## src/rtl/coin_acceptor.sv

```systemverilog
// coin_acceptor
//   Front end for the vending FSM. Four raw coin-slot sensor lines are
//   synchronised and debounced. Each clean insertion becomes a 2-bit coin
//   code. The code is queued in a small FIFO and offered over valid/ready.
//   Ambiguous insertions, insertions into a full queue, and insertions after
//   a jam are kept out of the queue.
//
// Parameters
//   DEBOUNCE    cycles a synced line must differ before the stable level follows
//   JAM_CYCLES  consecutive stable-high cycles on one line that declare a jam
//   FIFO_DEPTH  coin event queue depth (power of two, >= 2)
//
// Ports
//   clk          system clock, rising edge
//   rst_n        synchronous active-low reset
//   coin_in      raw sensor lines: bit0 Rs.5, bit1 Rs.10, bit2 Rs.15, bit3 Rs.20
//   coin_ready   consumer takes the head entry this cycle
//   coin_valid   queue non-empty, coin_code valid (registered)
//   coin_code    head entry: 00 Rs.5, 01 Rs.10, 10 Rs.15, 11 Rs.20 (registered)
//   coin_reject  one-cycle pulse, coin goes to the return chute (registered)
//   fifo_full    queue holds FIFO_DEPTH entries (registered)
//   jam          sticky jam flag, cleared only by reset
module coin_acceptor #(
  parameter int DEBOUNCE   = 4,
  parameter int JAM_CYCLES = 64,
  parameter int FIFO_DEPTH = 4
) (
  input  logic       clk,
  input  logic       rst_n,
  input  logic [3:0] coin_in,
  input  logic       coin_ready,
  output logic       coin_valid,
  output logic [1:0] coin_code,
  output logic       coin_reject,
  output logic       fifo_full,
  output logic       jam
);

  localparam int PTR_W = $clog2(FIFO_DEPTH);
  localparam int CNT_W = PTR_W + 1;
  localparam int DB_W  = $clog2(DEBOUNCE + 1);
  localparam int JC_W  = $clog2(JAM_CYCLES + 1);

  localparam logic [DB_W-1:0]  DB_LAST  = DB_W'(DEBOUNCE - 1);
  localparam logic [JC_W-1:0]  JC_LIMIT = JC_W'(JAM_CYCLES);
  localparam logic [CNT_W-1:0] OCC_FULL = CNT_W'(FIFO_DEPTH);

  // Synchroniser and debouncer state
  logic [3:0]      sync1_q, sync2_q;
  logic [3:0]      stable_q, stable_d;
  logic [3:0]      stable_prev_q;
  logic [DB_W-1:0] db_cnt_q [4];
  logic [DB_W-1:0] db_cnt_d [4];

  // Jam monitor state
  logic [JC_W-1:0] jam_cnt_q [4];
  logic [JC_W-1:0] jam_cnt_d [4];
  logic            jam_q, jam_d;

  // FIFO state
  logic [1:0]       mem_q [FIFO_DEPTH];
  logic [PTR_W-1:0] wr_ptr_q, wr_ptr_d;
  logic [PTR_W-1:0] rd_ptr_q, rd_ptr_d;
  logic [CNT_W-1:0] count_q, count_d;

  // Registered outputs
  logic       coin_valid_q;
  logic [1:0] coin_code_q, coin_code_d;
  logic       coin_reject_q, coin_reject_d;
  logic       fifo_full_q;

  // Classification signals
  logic [3:0] rise;
  logic       single_rise;
  logic       other_high;
  logic       legal;
  logic       ambiguous;
  logic       full;
  logic       pop;
  logic       push;
  logic       drop;
  logic [1:0] push_code;

  // Debounce and jam counters, one lane per sensor line
  always_comb begin
    jam_d = jam_q;
    for (int i = 0; i < 4; i++) begin
      stable_d[i]  = stable_q[i];
      db_cnt_d[i]  = '0;
      jam_cnt_d[i] = '0;
      if (sync2_q[i] != stable_q[i]) begin
        if (db_cnt_q[i] == DB_LAST) begin
          stable_d[i] = sync2_q[i];
        end else begin
          db_cnt_d[i] = db_cnt_q[i] + DB_W'(1);
        end
      end
      // Saturate so a line held forever cannot wrap and lose the jam.
      if (stable_q[i]) begin
        if (jam_cnt_q[i] < JC_LIMIT) begin
          jam_cnt_d[i] = jam_cnt_q[i] + JC_W'(1);
        end else begin
          jam_cnt_d[i] = jam_cnt_q[i];
        end
      end
      if (jam_cnt_q[i] == JC_LIMIT) begin
        jam_d = 1'b1;
      end
    end
  end

  // Event classification and FIFO next state
  always_comb begin
    rise        = stable_q & ~stable_prev_q;
    single_rise = (rise != 4'd0) && ((rise & (rise - 4'd1)) == 4'd0);
    // A line already held high (not rising now) makes any new edge ambiguous.
    other_high  = |(stable_q & ~rise);
    legal       = !jam_q && single_rise && !other_high;
    ambiguous   = !jam_q && (rise != 4'd0) && !legal;

    full = (count_q == OCC_FULL);
    pop  = coin_valid_q && coin_ready;
    push = legal && (!full || pop);
    drop = legal && full && !pop;
    coin_reject_d = ambiguous || drop;

    push_code = 2'd0;
    case (rise)
      4'b0010: push_code = 2'd1;
      4'b0100: push_code = 2'd2;
      4'b1000: push_code = 2'd3;
      default: push_code = 2'd0;
    endcase

    wr_ptr_d = push ? wr_ptr_q + PTR_W'(1) : wr_ptr_q;
    rd_ptr_d = pop  ? rd_ptr_q + PTR_W'(1) : rd_ptr_q;
    count_d  = count_q;
    if (push && !pop) begin
      count_d = count_q + CNT_W'(1);
    end else if (pop && !push) begin
      count_d = count_q - CNT_W'(1);
    end

    // The new head may be the entry being written this very cycle.
    if (count_d == '0) begin
      coin_code_d = 2'd0;
    end else if (push && (wr_ptr_q == rd_ptr_d)) begin
      coin_code_d = push_code;
    end else begin
      coin_code_d = mem_q[rd_ptr_d];
    end
  end

  // Registers
  always_ff @(posedge clk) begin
    if (!rst_n) begin
      sync1_q       <= '0;
      sync2_q       <= '0;
      stable_q      <= '0;
      stable_prev_q <= '0;
      for (int i = 0; i < 4; i++) begin
        db_cnt_q[i]  <= '0;
        jam_cnt_q[i] <= '0;
      end
      jam_q         <= 1'b0;
      wr_ptr_q      <= '0;
      rd_ptr_q      <= '0;
      count_q       <= '0;
      coin_valid_q  <= 1'b0;
      coin_code_q   <= 2'd0;
      coin_reject_q <= 1'b0;
      fifo_full_q   <= 1'b0;
    end else begin
      sync1_q       <= coin_in;
      sync2_q       <= sync1_q;
      stable_q      <= stable_d;
      stable_prev_q <= stable_q;
      for (int i = 0; i < 4; i++) begin
        db_cnt_q[i]  <= db_cnt_d[i];
        jam_cnt_q[i] <= jam_cnt_d[i];
      end
      jam_q         <= jam_d;
      wr_ptr_q      <= wr_ptr_d;
      rd_ptr_q      <= rd_ptr_d;
      count_q       <= count_d;
      coin_valid_q  <= (count_d != '0);
      coin_code_q   <= coin_code_d;
      coin_reject_q <= coin_reject_d;
      fifo_full_q   <= (count_d == OCC_FULL);
    end
  end

  // Queue storage needs no reset: occupancy alone decides what is valid.
  always_ff @(posedge clk) begin
    if (rst_n && push) begin
      mem_q[wr_ptr_q] <= push_code;
    end
  end

  assign coin_valid  = coin_valid_q;
  assign coin_code   = coin_code_q;
  assign coin_reject = coin_reject_q;
  assign fifo_full   = fifo_full_q;
  assign jam         = jam_q;

endmodule

```

## config.mk

```make
export PLATFORM = asap7
export DESIGN_NAME = coin_acceptor
export DESIGN_NICKNAME = d
export VERILOG_FILES = /design/src/rtl/coin_acceptor.sv
export SDC_FILE = /design/constraint.sdc
export NUM_CORES = 1
export LEC_CHECK = 0
export BUFFER_PORTS_ARGS = -buffer_cell BUFx4_ASAP7_75t_R
export CELL_PAD_IN_SITES_DETAIL_PLACEMENT = 1
export CELL_PAD_IN_SITES_GLOBAL_PLACEMENT = 1
export CORE_UTILIZATION = 50
export CORNER = BC
export CTS_BUF_LIST = BUFx16f_ASAP7_75t_R
export DETAILED_ROUTE_END_ITERATION = 8
export PLACE_DENSITY = 0.85
export RECOVER_POWER = 50
export SLEW_MARGIN = 20
export SYNTH_ARGS = -nofsm -noshare
export SYNTH_HDL_FRONTEND = slang
export SYNTH_SLANG_ARGS = --single-unit
```

## constraint.sdc

```tcl
# times in ps, capacitances in fF
create_clock -name clk -period 279 [get_ports clk]
set_clock_uncertainty 15 [all_clocks]
set_input_delay 41.85 -clock clk [delete_from_list [all_inputs] [get_ports clk]]
set_output_delay 41.85 -clock clk [all_outputs]
set_load 1 [all_outputs]
```

Word level (Yosys, flattened, before mapping)
Memory sizes are Yosys's and may differ from the RTL's. A register that Yosys moved wholly into a read port is not among the register bits.
Cells that the tools add are included.
- bitwise logic cells: 14
- add/subtract/negate cells: 13
- reductions and logical operators: 31
- equal/unequal tests: 17
- mux-type cells: 36
- $lt $le $gt $ge: 4
- operators with widths (cell ; number):
    7-bit two-way mux ; 12
    3-bit two-way mux ; 14
    7-bit by 1-bit adder with 7-bit output, second input constant ; 4
    7-bit == test, second input constant ; 4
    7-bit < comparator, second input constant ; 4
    3-bit by 1-bit adder with 3-bit output, second input constant ; 5
    4-bit bitwise AND ; 3
    3-bit by 2-bit == test with 1-bit output, second input constant ; 4
    1-bit logical AND ; 12
    1-bit two-way mux ; 8
    4-bit NOT ; 2
    1-bit OR ; 8
    2-bit AND reduction ; 4
    4-bit nonzero test ; 2
    3-bit == test, second input constant ; 2
    1-bit logical NOT ; 6
    2-bit case mux with 3 select lines ; 1
    2-bit by 1-bit adder with 2-bit output, second input constant ; 2
    4-bit by 2-bit == test with 1-bit output, second input constant ; 1
    4-bit by 3-bit == test with 1-bit output, second input constant ; 1
    4-bit == test, second input constant ; 1
    4-bit logical NOT ; 1
    1-bit != test ; 4
    4-bit OR reduction ; 1
    8 further kinds ; 9
- output and inout port bits: 6
- word-level logic and storage cells: 132
- bits in writable memories: 48
- register bits: 27
- bits of input ports: 7
- memories: 3
- memory list (name ; words ; width ; rd ports ; clocked after memory_dff ; write ports ; RTL line ; RTL):
    jam_cnt_q ; 4 ; 7 ; 4 ; 0 ; 4 ; 56 ; logic [JC_W-1:0] jam_cnt_q [4];
    db_cnt_q ; 4 ; 3 ; 4 ; 0 ; 4 ; 52 ; logic [DB_W-1:0] db_cnt_q [4];
    mem_q ; 4 ; 2 ; 1 ; 1 ; 1 ; 61 ; logic [1:0] mem_q [FIFO_DEPTH];

Longest topological paths before layout
Gate-level depths: netlist of run 1.
- depth in word-level cells: 15
- depth in mapped cells: 7
- mapped depth without buffers: 7

Worst setup path after synthesis of run 1
Ideal clock, no wire load.
- path type: reg2reg
- start: register count_q[2]
- end: register coin_code_q[0], in the netlist coin_code[0], read port of mem_q
- setup slack: 42.7 ps
- stages on the path, launching flop included: 8
- buffers on the path: 0
- data arrival time: 211.2 ps
- library setup time: 10.2 ps
- required time: 253.8 ps
- path through: DFFHQNx1 > INVx2 > AND3x1 > AOI211x1 > NAND3x1 > AND5x1 > AOI211x1 > OA211x2
- word-level cells in the longest chain between the ends: 10
- elaborated cells on any way between the ends: 13
- ends and longest elaborated chain (element ; RTL line ; RTL):
    from (decl) ; 64 ; logic [CNT_W-1:0] count_q, count_d;
    from (signal assigned) ; 185 ; count_q <= count_d;
    3-bit == test ; 121 ; full = (count_q == OCC_FULL);
    1-bit logical NOT ; 123 ; push = legal && (!full || pop);
    1-bit logical OR ; 123 ;
    1-bit logical AND ; 123 ;
    1-bit logical NOT ; 140 ; end else if (pop && !push) begin
    1-bit logical AND ; 140 ;
    3-bit two-way mux ; 140 ;
    3-bit two-way mux (*) ; 138 ; if (push && !pop) begin
    3-bit logical NOT (*) ; 145 ; if (count_d == '0) begin
    2-bit OR reduction (no source line) (*) ; n/a ;
    to (decl) ; 68 ; logic [1:0] coin_code_q, coin_code_d;
Mark *: on every way between the ends. The rest lies on a longest branch, timed or not.
A chain may end at the register's enable or synchronous reset.

Worst setup path in the final report of run 1
- start: register stable_q[2]
- end: register coin_code_q[1], in the netlist coin_code[1], read port of mem_q
- word-level cells in the longest chain between the ends: 14
- elaborated cells on any way between the ends: 20
- ends and longest elaborated chain (element ; RTL line ; RTL):
    from (decl) ; 50 ; logic [3:0] stable_q, stable_d;
    from (signal assigned) ; 176 ; stable_q <= stable_d;
    4-bit bitwise AND ; 114 ; rise = stable_q & ~stable_prev_q;
    4-bit by 1-bit subtractor with 4-bit output ; 115 ; single_rise = (rise != 4'd0) && ((rise & (rise - 4'd1)) == 4'd0);
    4-bit bitwise AND ; 115 ;
    4-bit logical NOT ; 115 ;
    1-bit logical AND ; 115 ;
    1-bit logical AND ; 118 ; legal = !jam_q && single_rise && !other_high;
    1-bit logical AND (*) ; 118 ;
    1-bit logical AND (*) ; 123 ;
    1-bit logical NOT ; 140 ;
    1-bit logical AND ; 140 ;
    3-bit two-way mux ; 140 ;
    3-bit two-way mux (*) ; 138 ;
    3-bit logical NOT (*) ; 145 ;
    2-bit OR reduction (no source line) (*) ; n/a ;
Marks and branches as above.

==> results of run 1 <==
power by group:
part           internal (mW)  switching [mW]
clock network          0.330           0.179
logic                 0.0276          0.0268
registers              0.431         0.00524
Yosys cell counts (all sizes together), types with 10 or more instances:
cell	instances
NAND2	29
AND2	24
OR2	18
AND4	15
AND3	43
OR3	11
DFFHQN	77
INV	35
XOR2	19
NOR2	10
path summary, 6_finish.rpt:
path,depth (start not counted),slack [ps],startpoint,endpoint
worst max-delay path,7,29,stable_q[2]$_SDFFE_PN0P_,coin_code[1]$_SDFF_PP0_
worst min-delay path,2,8,coin_in[2],sync1_q[2]$_SDFF_PN0_
worst max register to register,7,29,stable_q[2]$_SDFFE_PN0P_,coin_code[1]$_SDFF_PP0_
worst min register to register,1,18,sync1_q[3]$_SDFF_PN0_,sync2_q[3]$_SDFF_PN0_
cell type report:
cell class / count / area share [%]
Tap cell: 72 / 3.82
Timing Repair Buffer: 15 / 2.62
Clock buffer: 10 / 5.83
Inverter: 35 / 3.00
Sequential cell: 77 / 40.8
Clock inverter: 5 / 0.557
Multi-Input combinational cell: 231 / 43.3
state kept, by name, indices dropped and copies added, names as in the netlist:
signal	cells
jam	1
fifo_full	1
stable_prev_q	4
mem_q	8
sync2_q	4
wr_ptr_q	2
db_cnt_q	12
coin_code	2
rd_ptr_q	2
count_q	3
coin_reject	1
sync1_q	4
jam_cnt_q	28
stable_q	4
coin_valid	1
worst max-delay path: cells and delay by family, from the launching register on:
kind                      cells  cell delay (ps)
xor gates and xnor gates      1               23
and+or+nand+nor               1               36
DFF                           1               48
AOI/OAI and AO/OA             4              100
buffers and inverters         1               20
per-layer routing:
layer / part of all wire (%) / global-route usage, % / routed length (µm)
M2: 41 / 14.9 / 308
M3: 53 / 15.3 / 401
M4: 3.6 / 1.89 / 27
M5: 2.5 / 2.71 / 19
M6: 0 / 0 / 0
M7: 0 / 0 / 0
cell families (layout without fill, tap and decap cells):
group,count (synthesis),in the layout,share of synthesized area (%)
buffers and inverters,41,65,4.51
and+or+nand+nor,161,161,30.2
xor gates and xnor gates,24,24,7.97
AOI/OAI and AO/OA,46,46,11.0
DFF,77,77,46.3
placed cells by master (no fill, tap or decap), types with 11 or more instances in the layout:
cell type  count
DFFHQNx1      77
AND3x1        42
INVx1         30
NAND2x1       29
AND2x2        24
XOR2x2        19
OR2x2         18
AND4x1        15
OR3x1         11
BUFx4         11
per-stage QoR:
stage                     worst slack [ps]  util, %
after floorplan                       42.7        -
after global placement                33.8     54.3
after detailed placement              32.0     54.3
after CTS                             35.2     58.0
after global routing                  23.0     57.9
final                                 29.5     57.9
==> reports/results.tsv, run 1 <==
stage	metric	value	unit
logic_synthesis	syn_area	48.5	µm²
cells_and_area	antennaDiodeCount	0	
cells_and_area	final_layout_size_suffix_gt1_share	31.4	%
hold_path	min_path_type	input port to register	
worst_setup_path	worstPathMaxFanout	8	
logic_synthesis	yosysTopAreaCell	DFFHQNx1	
cells_and_area	fillers	646	
drt	antenna_left	0	
clocking	clkTransAtPathRegs	9	ps
worst_setup_path	worst_path_max_delay_cell	DFFHQNx1	
job	cap_violations	0	
logic_synthesis	synth_top_flop_cell	DFFHQNx1	
sta	fin_crit_sh	89.4	%
drt	vias_per_cell	6.53	
cells_and_area	fin_nets	376	
floorplan	die_height	11.8	µm
worst_setup_path	crit_arrival	267	ps
floorplan	core	95.0	µm²
logic_synthesis	synth_area_leaders	DFFHQNx1, AND3x1, XOR2x2	
sta	rsz0062_at_grt	false	
floorplan	dieArea	140	µm²
grt	grt_use_total	7.16	%
sta	hold_viol_final	0	
sta	holdWs	7.52	ps
cells_and_area	multi_input_area	23.8	µm²
logic_synthesis	async_reset_ff_share	0	%
outcome	status	complete, no violations	
drt	routed_wl	757	µm
logic_synthesis	netlist.area_leader.share	46.3	%
floorplan	die_w	11.8	µm
logic_synthesis	synth.distinct_cells	30	
logic_synthesis	synth_fp_nets	356	
clocking	tritoncts	done	
sta	setup_viol	0	
cells_and_area	regArea	22.5	µm²
sta	finalSetupTns	0	ps
worst_setup_path	critical_path_class	register to register	
floorplan	initial_core_util	51.0	%
logic_synthesis	avgSynthCellArea	0.139	µm²
placement	dp.cells	430	
logic_synthesis	ys_seq_area_share	46.3	%
logic_synthesis	synth_cells	349	
worst_setup_path	critPathLaunchType	register	
sta	fmax	4010	MHz
clocking	cts_buffers	9	
worst_setup_path	worstPathCellList	INVx1, AOI22x1, AO22x1, AND3x2, XNOR2x1, AOI211x1, OA211x2	
logic_synthesis	synth_seq_cells	77	
sta	slew_headroom	70.0	%
floorplan	row_count	36	
clocking	htree_levels	3	
clocking	hold_buffers	0	
drt	drt_iter0_markers	26	
grt	overflow	0	
pwr	leakagePower	37.1	nW
grt	grt_max_degree	35	
clocking	clock_latency	37	ps
floorplan	io_pins	13	
clocking	cts_buffer_depth	2	
pwr	power_density	18200	nW/µm²
cells_and_area	synthToLayoutAreaGrowth	13.4	%
sta	fin_crit	250	ps
drt	dr.pass1.iters	3	
placement	place_area	51.6	µm²
clocking	cts.repair.resized	0	
clocking	cts_root_buffer	BUFx16f	
placement	io_buffers	12	
placement	gp_congestion	0.573	
placement	dp_hpwl	553	µm
worst_setup_path	crit_required	296	ps
cells_and_area	layoutNonFillerInstCount	445	
worst_setup_path	critPathCaptureType	register	
drt	vias	2907	
pwr	peakVddDrop	6.51	mV
clocking	cts_sinks	77	
sta	worst_slew_pin_slew	96.0	ps
drt	drc	0	
logic_synthesis	synth_warnings	1	
sta	maxSlewViolCount	0	
worst_setup_path	slowest_delay	48	ps
grt	grt_pass1_vias	2973	
pwr	power.total	1.00	mW
clocking	cts_setup_buffers	0	
grt	grt_pass1_wl	1.29	mm
drt	wire_per_inst	1.70	µm
cells_and_area	fin_area	55.0	µm²
Note: power is estimated with default switching activity, not from simulation.
==> inputs of run 2 (changes only) <==
--- a/config.mk
+++ b/config.mk
@@ -14,6 +14,7 @@
 export DETAILED_ROUTE_END_ITERATION = 8
 export PLACE_DENSITY = 0.85
 export RECOVER_POWER = 50
+export SETUP_SLACK_MARGIN = 40.0
 export SLEW_MARGIN = 20
 export SYNTH_ARGS = -nofsm -noshare
 export SYNTH_HDL_FRONTEND = slang
==> run 2 against run 1 <==
  * Combinational power grew 4.6%
  * Setup slack better by 5.5 ps
  * Fmax increased by 2.3%
  * Sequential power barely moved
  * Cell area rose by 1.4%
==> reports/results.tsv, run 2 (synthesized netlist as in run 1, its figures left out) <==
stage	metric	value	unit	change
grt	busiest_layer	M3		
hold_path	min_path_type	input port to register		
placement	dp_hpwl	553	µm	unchanged
cells_and_area	largest_reg_flops	28		unchanged
clocking	cts_buffers	9		unchanged
cells_and_area	synthToLayoutAreaGrowth	15.0	%	
worst_setup_path	critPathCaptureType	register		
clocking	cts_buffer_depth	2		unchanged
sta	slew_headroom	69.8	%	-0.22 points
cells_and_area	fillers	655		+1.4%
clocking	cts_root_buffer	BUFx16f		
worst_setup_path	worstPathMaxFanout	5		-3
cells_and_area	final_common_cell	DFFHQNx1		
cells_and_area	regMostFlops	jam_cnt_q		
grt	grt_pass1_wl	1.30	mm	+0.62%
pwr	peakVddDrop	6.55	mV	+0.62%
drt	wire_per_inst	1.74	µm	+2.1%
grt	overflow	0		unchanged
sta	rsz0062_at_grt	false		
clocking	tritoncts	done		
sta	hold_viol_final	0		unchanged
floorplan	initial_core_util	51.0	%	unchanged
floorplan	io_pins	13		unchanged
cells_and_area	final_layout_size_suffix_gt1_share	33.1	%	+1.7 points
floorplan	die_height	11.8	µm	unchanged
cells_and_area	reg_top3	jam_cnt_q (28), db_cnt_q (12), mem_q (8)		
placement	gp_congestion	0.573		unchanged
floorplan	dieArea	140	µm²	unchanged
outcome	status	complete, no violations		
sta	maxSlewViolCount	0		unchanged
sta	fmax	4100	MHz	+2.3%
clocking	htree_levels	3		unchanged
cells_and_area	layout.cells.most_common_list	DFFHQNx1, AND3x1, INVx1		
grt	grt_use_total	7.20	%	+0.036 points
pwr	power_density	18000	nW/µm²	-1.0%
clocking	clock_latency	37	ps	about the same
sta	fin_crit_sh	87.5	%	-2.0 points
worst_setup_path	crit_required	291	ps	-5 ps
grt	grt_max_degree	35		unchanged
clocking	cts_sinks	77		unchanged
drt	drt_iter0_markers	29		+12%
pwr	power.total	1.00	mW	+0.36%
sta	finalSetupTns	0	ps	unchanged
sta	fin_crit	244	ps	-5.52 ps
drt	drc	0		unchanged
floorplan	row_count	36		unchanged
pwr	leakagePower	38.4	nW	+3.4%
worst_setup_path	critPathLaunchType	register		
cells_and_area	regArea	22.5	µm²	+0.13%
worst_setup_path	crit_arrival	256	ps	-11 ps
floorplan	core	95.0	µm²	unchanged
placement	dp_slack	32.0	ps	unchanged
drt	vias_per_cell	6.53		about the same
grt	grt_pass1_vias	2973		unchanged
drt	routed_wl	787	µm	+4.0%
drt	vias	2957		+1.7%
worst_setup_path	critical_path_class	register to register		
cells_and_area	fin_nets	384		+2.1%
grt	grt.m4_usage	1.89	%	unchanged
clocking	hold_buffers	0		unchanged
drt	dr.pass1.iters	4		+1
cells_and_area	multi_input_area	23.9	µm²	+0.43%
job	cap_violations	0		unchanged
floorplan	die_w	11.8	µm	unchanged
grt	grt_util_m3	15.4	%	+0.067 points
grt	m2_usage	15.0	%	+0.11 points
drt	antenna_left	0		unchanged
cells_and_area	antennaDiodeCount	0		unchanged
sta	fin_ws	35.0	ps	+5.52 ps
worst_setup_path	r2r_slack	35	ps	+6 ps
sta	setup_viol	0		unchanged
sta	worst_slew_pin_slew	96.7	ps	+0.711 ps
placement	io_buffers	12		unchanged
clocking	clkTransAtPathRegs	9	ps	about the same
-- run 2: changes by cell type in the layout (fill, tap and decap cells not counted) --
cell      change
AND3x2        -1
AND3x4        +1
BUFx2         +2
BUFx3         +6
DFFHQNx1      -2
DFFHQNx2      +2
INVx1         +1
INVx3         -1
-- run 2: stage by stage --
stage | util (%) | cells | instance area (µm²) | hold slack [ps]
2_1_floorplan | - | 349 | 48.5 | 17.8
3_3_place_gp | 54.3 | 430 | 51.6 | 18.2
3_5_place_dp | 54.3 | 430 | 51.6 | 18.5
4_1_cts | 58.1 | 446 | 55.2 | 6.81
5_1_grt | 58.7 | 453 | 55.8 | 6.08
6_report | 58.7 | 453 | 55.8 | 7.60
-- run 2: final cells by class --
| type | count | share of cell area [%] |
|---|---|---|
| clock buffer | 10 | 5.75 |
| clock inverter | 5 | 0.549 |
| inverter | 35 | 2.90 |
| multi-input combinational | 231 | 42.9 |
| sequential | 77 | 40.3 |
| tap | 72 | 3.76 |
| timing repair buffer | 23 | 3.79 |
-- run 2: repair_timing --
action,in CTS,in global routing
setup buffers,1,7
setup endpoints to repair,2,2
pin swaps,1,1
resized for setup,4,2
-- run 2: final timing paths --
kind,from,to,cells past startpoint
min,coin_in[2],sync1_q[2]$_SDFF_PN0_,2
max reg2reg,stable_q[3]$_SDFFE_PN0P_,mem_q[3][0]$_DFFE_PP_,9
max,stable_q[3]$_SDFFE_PN0P_,mem_q[3][0]$_DFFE_PP_,9
min reg2reg,sync1_q[0]$_SDFF_PN0_,sync2_q[0]$_SDFF_PN0_,1
-- run 2: power by group --
part / internal [mW] / leakage [nW] / total [mW] / switching [mW]
Sequential: 0.431 / 12.4 / 0.436 / 0.00505
Clock: 0.330 / 3.44 / 0.511 / 0.180
Combinational: 0.0292 / 22.5 / 0.0570 / 0.0278
Total: 0.791 / 38.4 / 1.00 / 0.213
-- run 2: worst max-delay path, cell delays in order (launching register included) --
cell and delay, ps:
DFFHQNx1 46, INVx1 20, AO22x1 25, AOI211x1 20, BUFx3 20, NAND3x1 8
BUFx3 18, OR4x1 33, NAND2x1 11, OA21x2 17
-- run 2: routing by layer --
layer | wire [µm] | part of all wire [%]
M4 | 27 | 3.4
M5 | 17 | 2.2
M7 | 0 | 0
M2 | 320 | 41
M3 | 421 | 53
M6 | 0 | 0
==> inputs of run 3 (changes only) <==
--- a/config.mk
+++ b/config.mk
@@ -5,14 +5,15 @@
 export SDC_FILE = /design/constraint.sdc
 export NUM_CORES = 1
 export LEC_CHECK = 0
-export BUFFER_PORTS_ARGS = -buffer_cell BUFx4_ASAP7_75t_R
+export ABC_AREA = 1
 export CELL_PAD_IN_SITES_DETAIL_PLACEMENT = 1
 export CELL_PAD_IN_SITES_GLOBAL_PLACEMENT = 1
 export CORE_UTILIZATION = 50
 export CORNER = BC
 export CTS_BUF_LIST = BUFx16f_ASAP7_75t_R
 export DETAILED_ROUTE_END_ITERATION = 8
-export PLACE_DENSITY = 0.85
+export DONT_BUFFER_PORTS = 1
+export PLACE_DENSITY = 0.84
 export RECOVER_POWER = 50
 export SETUP_SLACK_MARGIN = 40.0
 export SLEW_MARGIN = 20
==> run 3 against run 2 <==
  * Die area is 7.1% higher
  * Clock power is 8.4% higher
  * Non-clock buffer count up 10
  * Hold slack got worse by 2.7 ps
  * Clock-buffer cell count rose by 1
  * Area after synthesis increased by 8.6%
  * Power up 17%
  * Setup slack hardly changed
  * Critical path depth up 1
  * Via count increased by 8.8%
  * Critical path type unchanged
==> reports/results.tsv, run 3 <==
stage	metric	value	unit	change
worst_setup_path	critPathCaptureType	register		
placement	place_area	54.0	µm²	+4.8%
cells_and_area	final_layout_size_suffix_gt1_share	31.6	%	-1.5 points
cells_and_area	fin_area	60.9	µm²	+9.3%
worst_setup_path	critical_path_class	register to register		
grt	m2_usage	14.4	%	-0.54 points
logic_synthesis	netlist.area_leader.share	42.6	%	-3.7 points
clocking	cts_root_buffer	BUFx16f		
placement	dp.cells	475		+10%
logic_synthesis	synth.distinct_cells	31		+3.3%
clocking	tritoncts	done		
cells_and_area	fin_nets	452		+18%
cells_and_area	layout.cells.most_common_list	DFFHQNx1, INVx1, NOR2x1		
cells_and_area	synthToLayoutAreaGrowth	15.7	%	
worst_setup_path	worstPathCellList	INVx3, NAND2x1, NOR2x2, XOR2x2, XOR2x1, NAND2x1, NOR2x2, AND2x2, NOR2x1, AOI21x1		
drt	dr.pass1.iters	4		unchanged
clocking	htree_levels	3		unchanged
sta	rsz0062_at_grt	true		
floorplan	core	102	µm²	+7.3%
sta	fin_crit	244	ps	-0.00530 ps
hold_path	whs_path_depth	1		-1
hold_path	min-delay-start	rst_n		
logic_synthesis	ys_seq_area_share	42.6	%	-3.7 points
clocking	cts_sinks	77		unchanged
logic_synthesis	synth_commonest_cells	DFFHQNx1, INVx1, NOR2x1		
logic_synthesis	synth_area_leaders	DFFHQNx1, NOR2x1, AND3x1		
floorplan	die_w	12.3	µm	+3.5%
worst_setup_path	worstPathMaxFanout	5		unchanged
placement	io_buffers	0		-12
cells_and_area	reg_top3	jam_cnt_q (28), db_cnt_q (12), mem_q (8)		
logic_synthesis	yosysMostFrequentCell	DFFHQNx1		
clocking	cts_buffers	9		unchanged
floorplan	row_count	37		+2.8%
grt	overflow	0		unchanged
floorplan	io_pins	13		unchanged
grt	grt_util_m3	16.8	%	+1.4 points
sta	slew_headroom	62.9	%	-6.8 points
worst_setup_path	critPathLaunchType	register		
logic_synthesis	syn_area	52.6	µm²	+8.6%
clocking	cts_buffer_depth	2		unchanged
hold_path	min_path_type	input port to register		
worst_setup_path	setup.worst_path.start	coin_valid$_SDFF_PN0_		
sta	fmax	4100	MHz	about the same
worst_setup_path	r2r_cells	10		+1
cells_and_area	layoutNonFillerInstCount	524		+16%
floorplan	dieArea	150	µm²	+7.1%
logic_synthesis	synth_warnings	1		unchanged
drt	vias_per_cell	6.14		-5.9%
grt	grt_pass1_vias	3254		+9.5%
grt	grt_use_total	7.50	%	+0.30 points
logic_synthesis	synth_top_flop_cell	DFFHQNx1		
cells_and_area	largest_reg_flops	28		unchanged
drt	antenna_left	0		unchanged
placement	gp_congestion	0.521		-9.1%
logic_synthesis	synth_cells	408		+17%
logic_synthesis	avgSynthCellArea	0.129	µm²	-7.1%
worst_setup_path	crit_arrival	253	ps	-2 ps
worst_setup_path	crit_required	288	ps	-2 ps
worst_setup_path	r2r_end	coin_code[0]$_SDFF_PP0_		
drt	drc	0		unchanged
cells_and_area	regMostFlops	jam_cnt_q		
clocking	clkTransAtPathRegs	9	ps	about the same
logic_synthesis	yosysTopAreaCell	DFFHQNx1		
logic_synthesis	synth_fp_nets	415		+17%
floorplan	initial_core_util	51.6	%	+0.61 points
sta	hold_viol_final	0		unchanged
worst_setup_path	worst_path_max_delay_cell	DFFHQNx1		
placement	dp_hpwl	599	µm	+8.1%
grt	grt_pass1_wl	1.45	mm	+12%
worst_setup_path	path_buf_inv	1		-2
drt	wire_per_inst	1.69	µm	-2.8%
grt	grt.m4_usage	2.27	%	+0.38 points
hold_path	worstHoldEndpoint	stable_q[0]$_SDFFE_PN0P_		
logic_synthesis	synth_seq_cells	77		unchanged
grt	busiest_layer	M3		
pwr	leakagePower	41.5	nW	+8.2%
cells_and_area	final_common_cell	DFFHQNx1		
cells_and_area	finish.utilization	59.8	%	+1.1 points
worst_setup_path	r2r_slack	35	ps	about the same
job	cap_violations	0		unchanged
worst_setup_path	reg2reg_from	coin_valid$_SDFF_PN0_		
drt	vias	3217		+8.8%
sta	worst_slew_pin_slew	119	ps	+21.9 ps
floorplan	die_height	12.3	µm	+3.5%
clocking	clock_latency	38	ps	about the same
drt	routed_wl	885	µm	+12%
sta	maxSlewViolCount	0		unchanged
worst_setup_path	cpLargestDelayFamily	simple AND/OR/NAND/NOR gates		
logic_synthesis	async_reset_ff_share	0	%	unchanged
cells_and_area	antennaDiodeCount	0		unchanged
sta	setup_viol	0		unchanged
drt	drt_iter0_markers	36		+24%
sta	fin_crit_sh	87.5	%	about the same
sta	finalSetupTns	0	ps	unchanged
pwr	peakVddDrop	6.77	mV	+3.3%
outcome	status	complete, no violations		
pwr	power_density	19300	nW/µm²	+7.5%
grt	grt_max_degree	16		-54%
worst_setup_path	slowest_delay	48	ps	+2 ps
## run 3: cell count changes after synthesis, moves of 10 or more
cell,change
AND2x2,-10
INVx1,+25
AO21x1,+26
NAND2x2,+10
AND4x1,-14
NOR2x2,+12
XOR2x2,-17
OR3x1,-10
NOR2x1,+44
## run 3: layer usage
| layer | wire [µm] | up-vias |
|---|---|---|
| M1 | - | 1367 |
| M2 | 332 | 1766 |
| M3 | 495 | 69 |
| M4 | 37 | 15 |
| M5 | 20 | 0 |
| M6 | 0 | 0 |
| M7 | 0 | - |
## run 3: kinds of logic (layout without fill, tap and decap cells)
| logic type | Yosys count | after routing | synth area share [%] |
|---|---|---|---|
| and+or+nand+nor | 187 | 187 | 35.7 |
| DFF | 77 | 77 | 42.6 |
| buffers and inverters | 71 | 113 | 7.17 |
| AOI/OAI and AO/OA | 69 | 69 | 13.2 |
| xor gates and xnor gates | 4 | 4 | 1.25 |
## run 3: final cells by class
cell class	instances	area, µm²
tap	74	2.16
clock inverter	5	0.335
sequential	77	22.5
fill	710	41.0
inverter	64	2.99
clock buffer	11	3.53
timing repair buffer	33	2.78
multi-input combinational	260	26.6
## run 3: repair_timing
| action | 4_1_cts | 5_1_grt |
|---|---|---|
| hold buffers | 9 | 1 |
| hold endpoints to repair | 13 | 1 |
| setup buffers | 4 | 19 |
| gates resized for setup | 8 | 5 |
| pin swaps | 2 | 19 |
| endpoints found under the setup margin | 13 | 13 |
## run 3: how the worst max path moves through the flow
| stage | end | slack, ps | depth (start not counted) |
|---|---|---|---|
| 2_1_floorplan | fifo_full$_SDFF_PN0_ | 49 | 11 |
| 3_3_place_gp | coin_valid$_SDFF_PN0_ | 35 | 10 |
| 3_5_place_dp | coin_valid$_SDFF_PN0_ | 29 | 10 |
| 4_1_cts | coin_code[1]$_SDFF_PP0_ | 40 | 11 |
| 5_1_grt | coin_code[0]$_SDFF_PP0_ | 28 | 10 |
| 6_report | coin_code[0]$_SDFF_PP0_ | 35 | 10 |
## run 3: worst register-to-register path, stage delays in order, from the launching register on
cell,delay (ps)
DFFHQNx1,48
INVx3,9
NAND2x1,26
NOR2x2,17
XOR2x2,34
XOR2x1,21
NAND2x1,12
NOR2x2,12
AND2x2,16
NOR2x1,10
AOI21x1,10
## run 3: through the flow
stage | hold slack [ps] | total power [mW] | setup slack, ps
after floorplan | 17.8 | 0.615 | 49.4
after global placement | 18.5 | 0.623 | 35.3
after detailed placement | 18.6 | 0.626 | 29.1
after CTS | 0.496 | 1.18 | 40.1
after global routing | 3.13 | 1.20 | 28.0
final | 4.92 | 1.18 | 35.0
## run 3: where the power goes
group          switching, mW  leakage, nW  internal (mW)
combinational         0.0932         25.1         0.0627
sequential            0.0163         12.6          0.453
clock                  0.190         3.80          0.364
total                  0.299         41.5          0.880
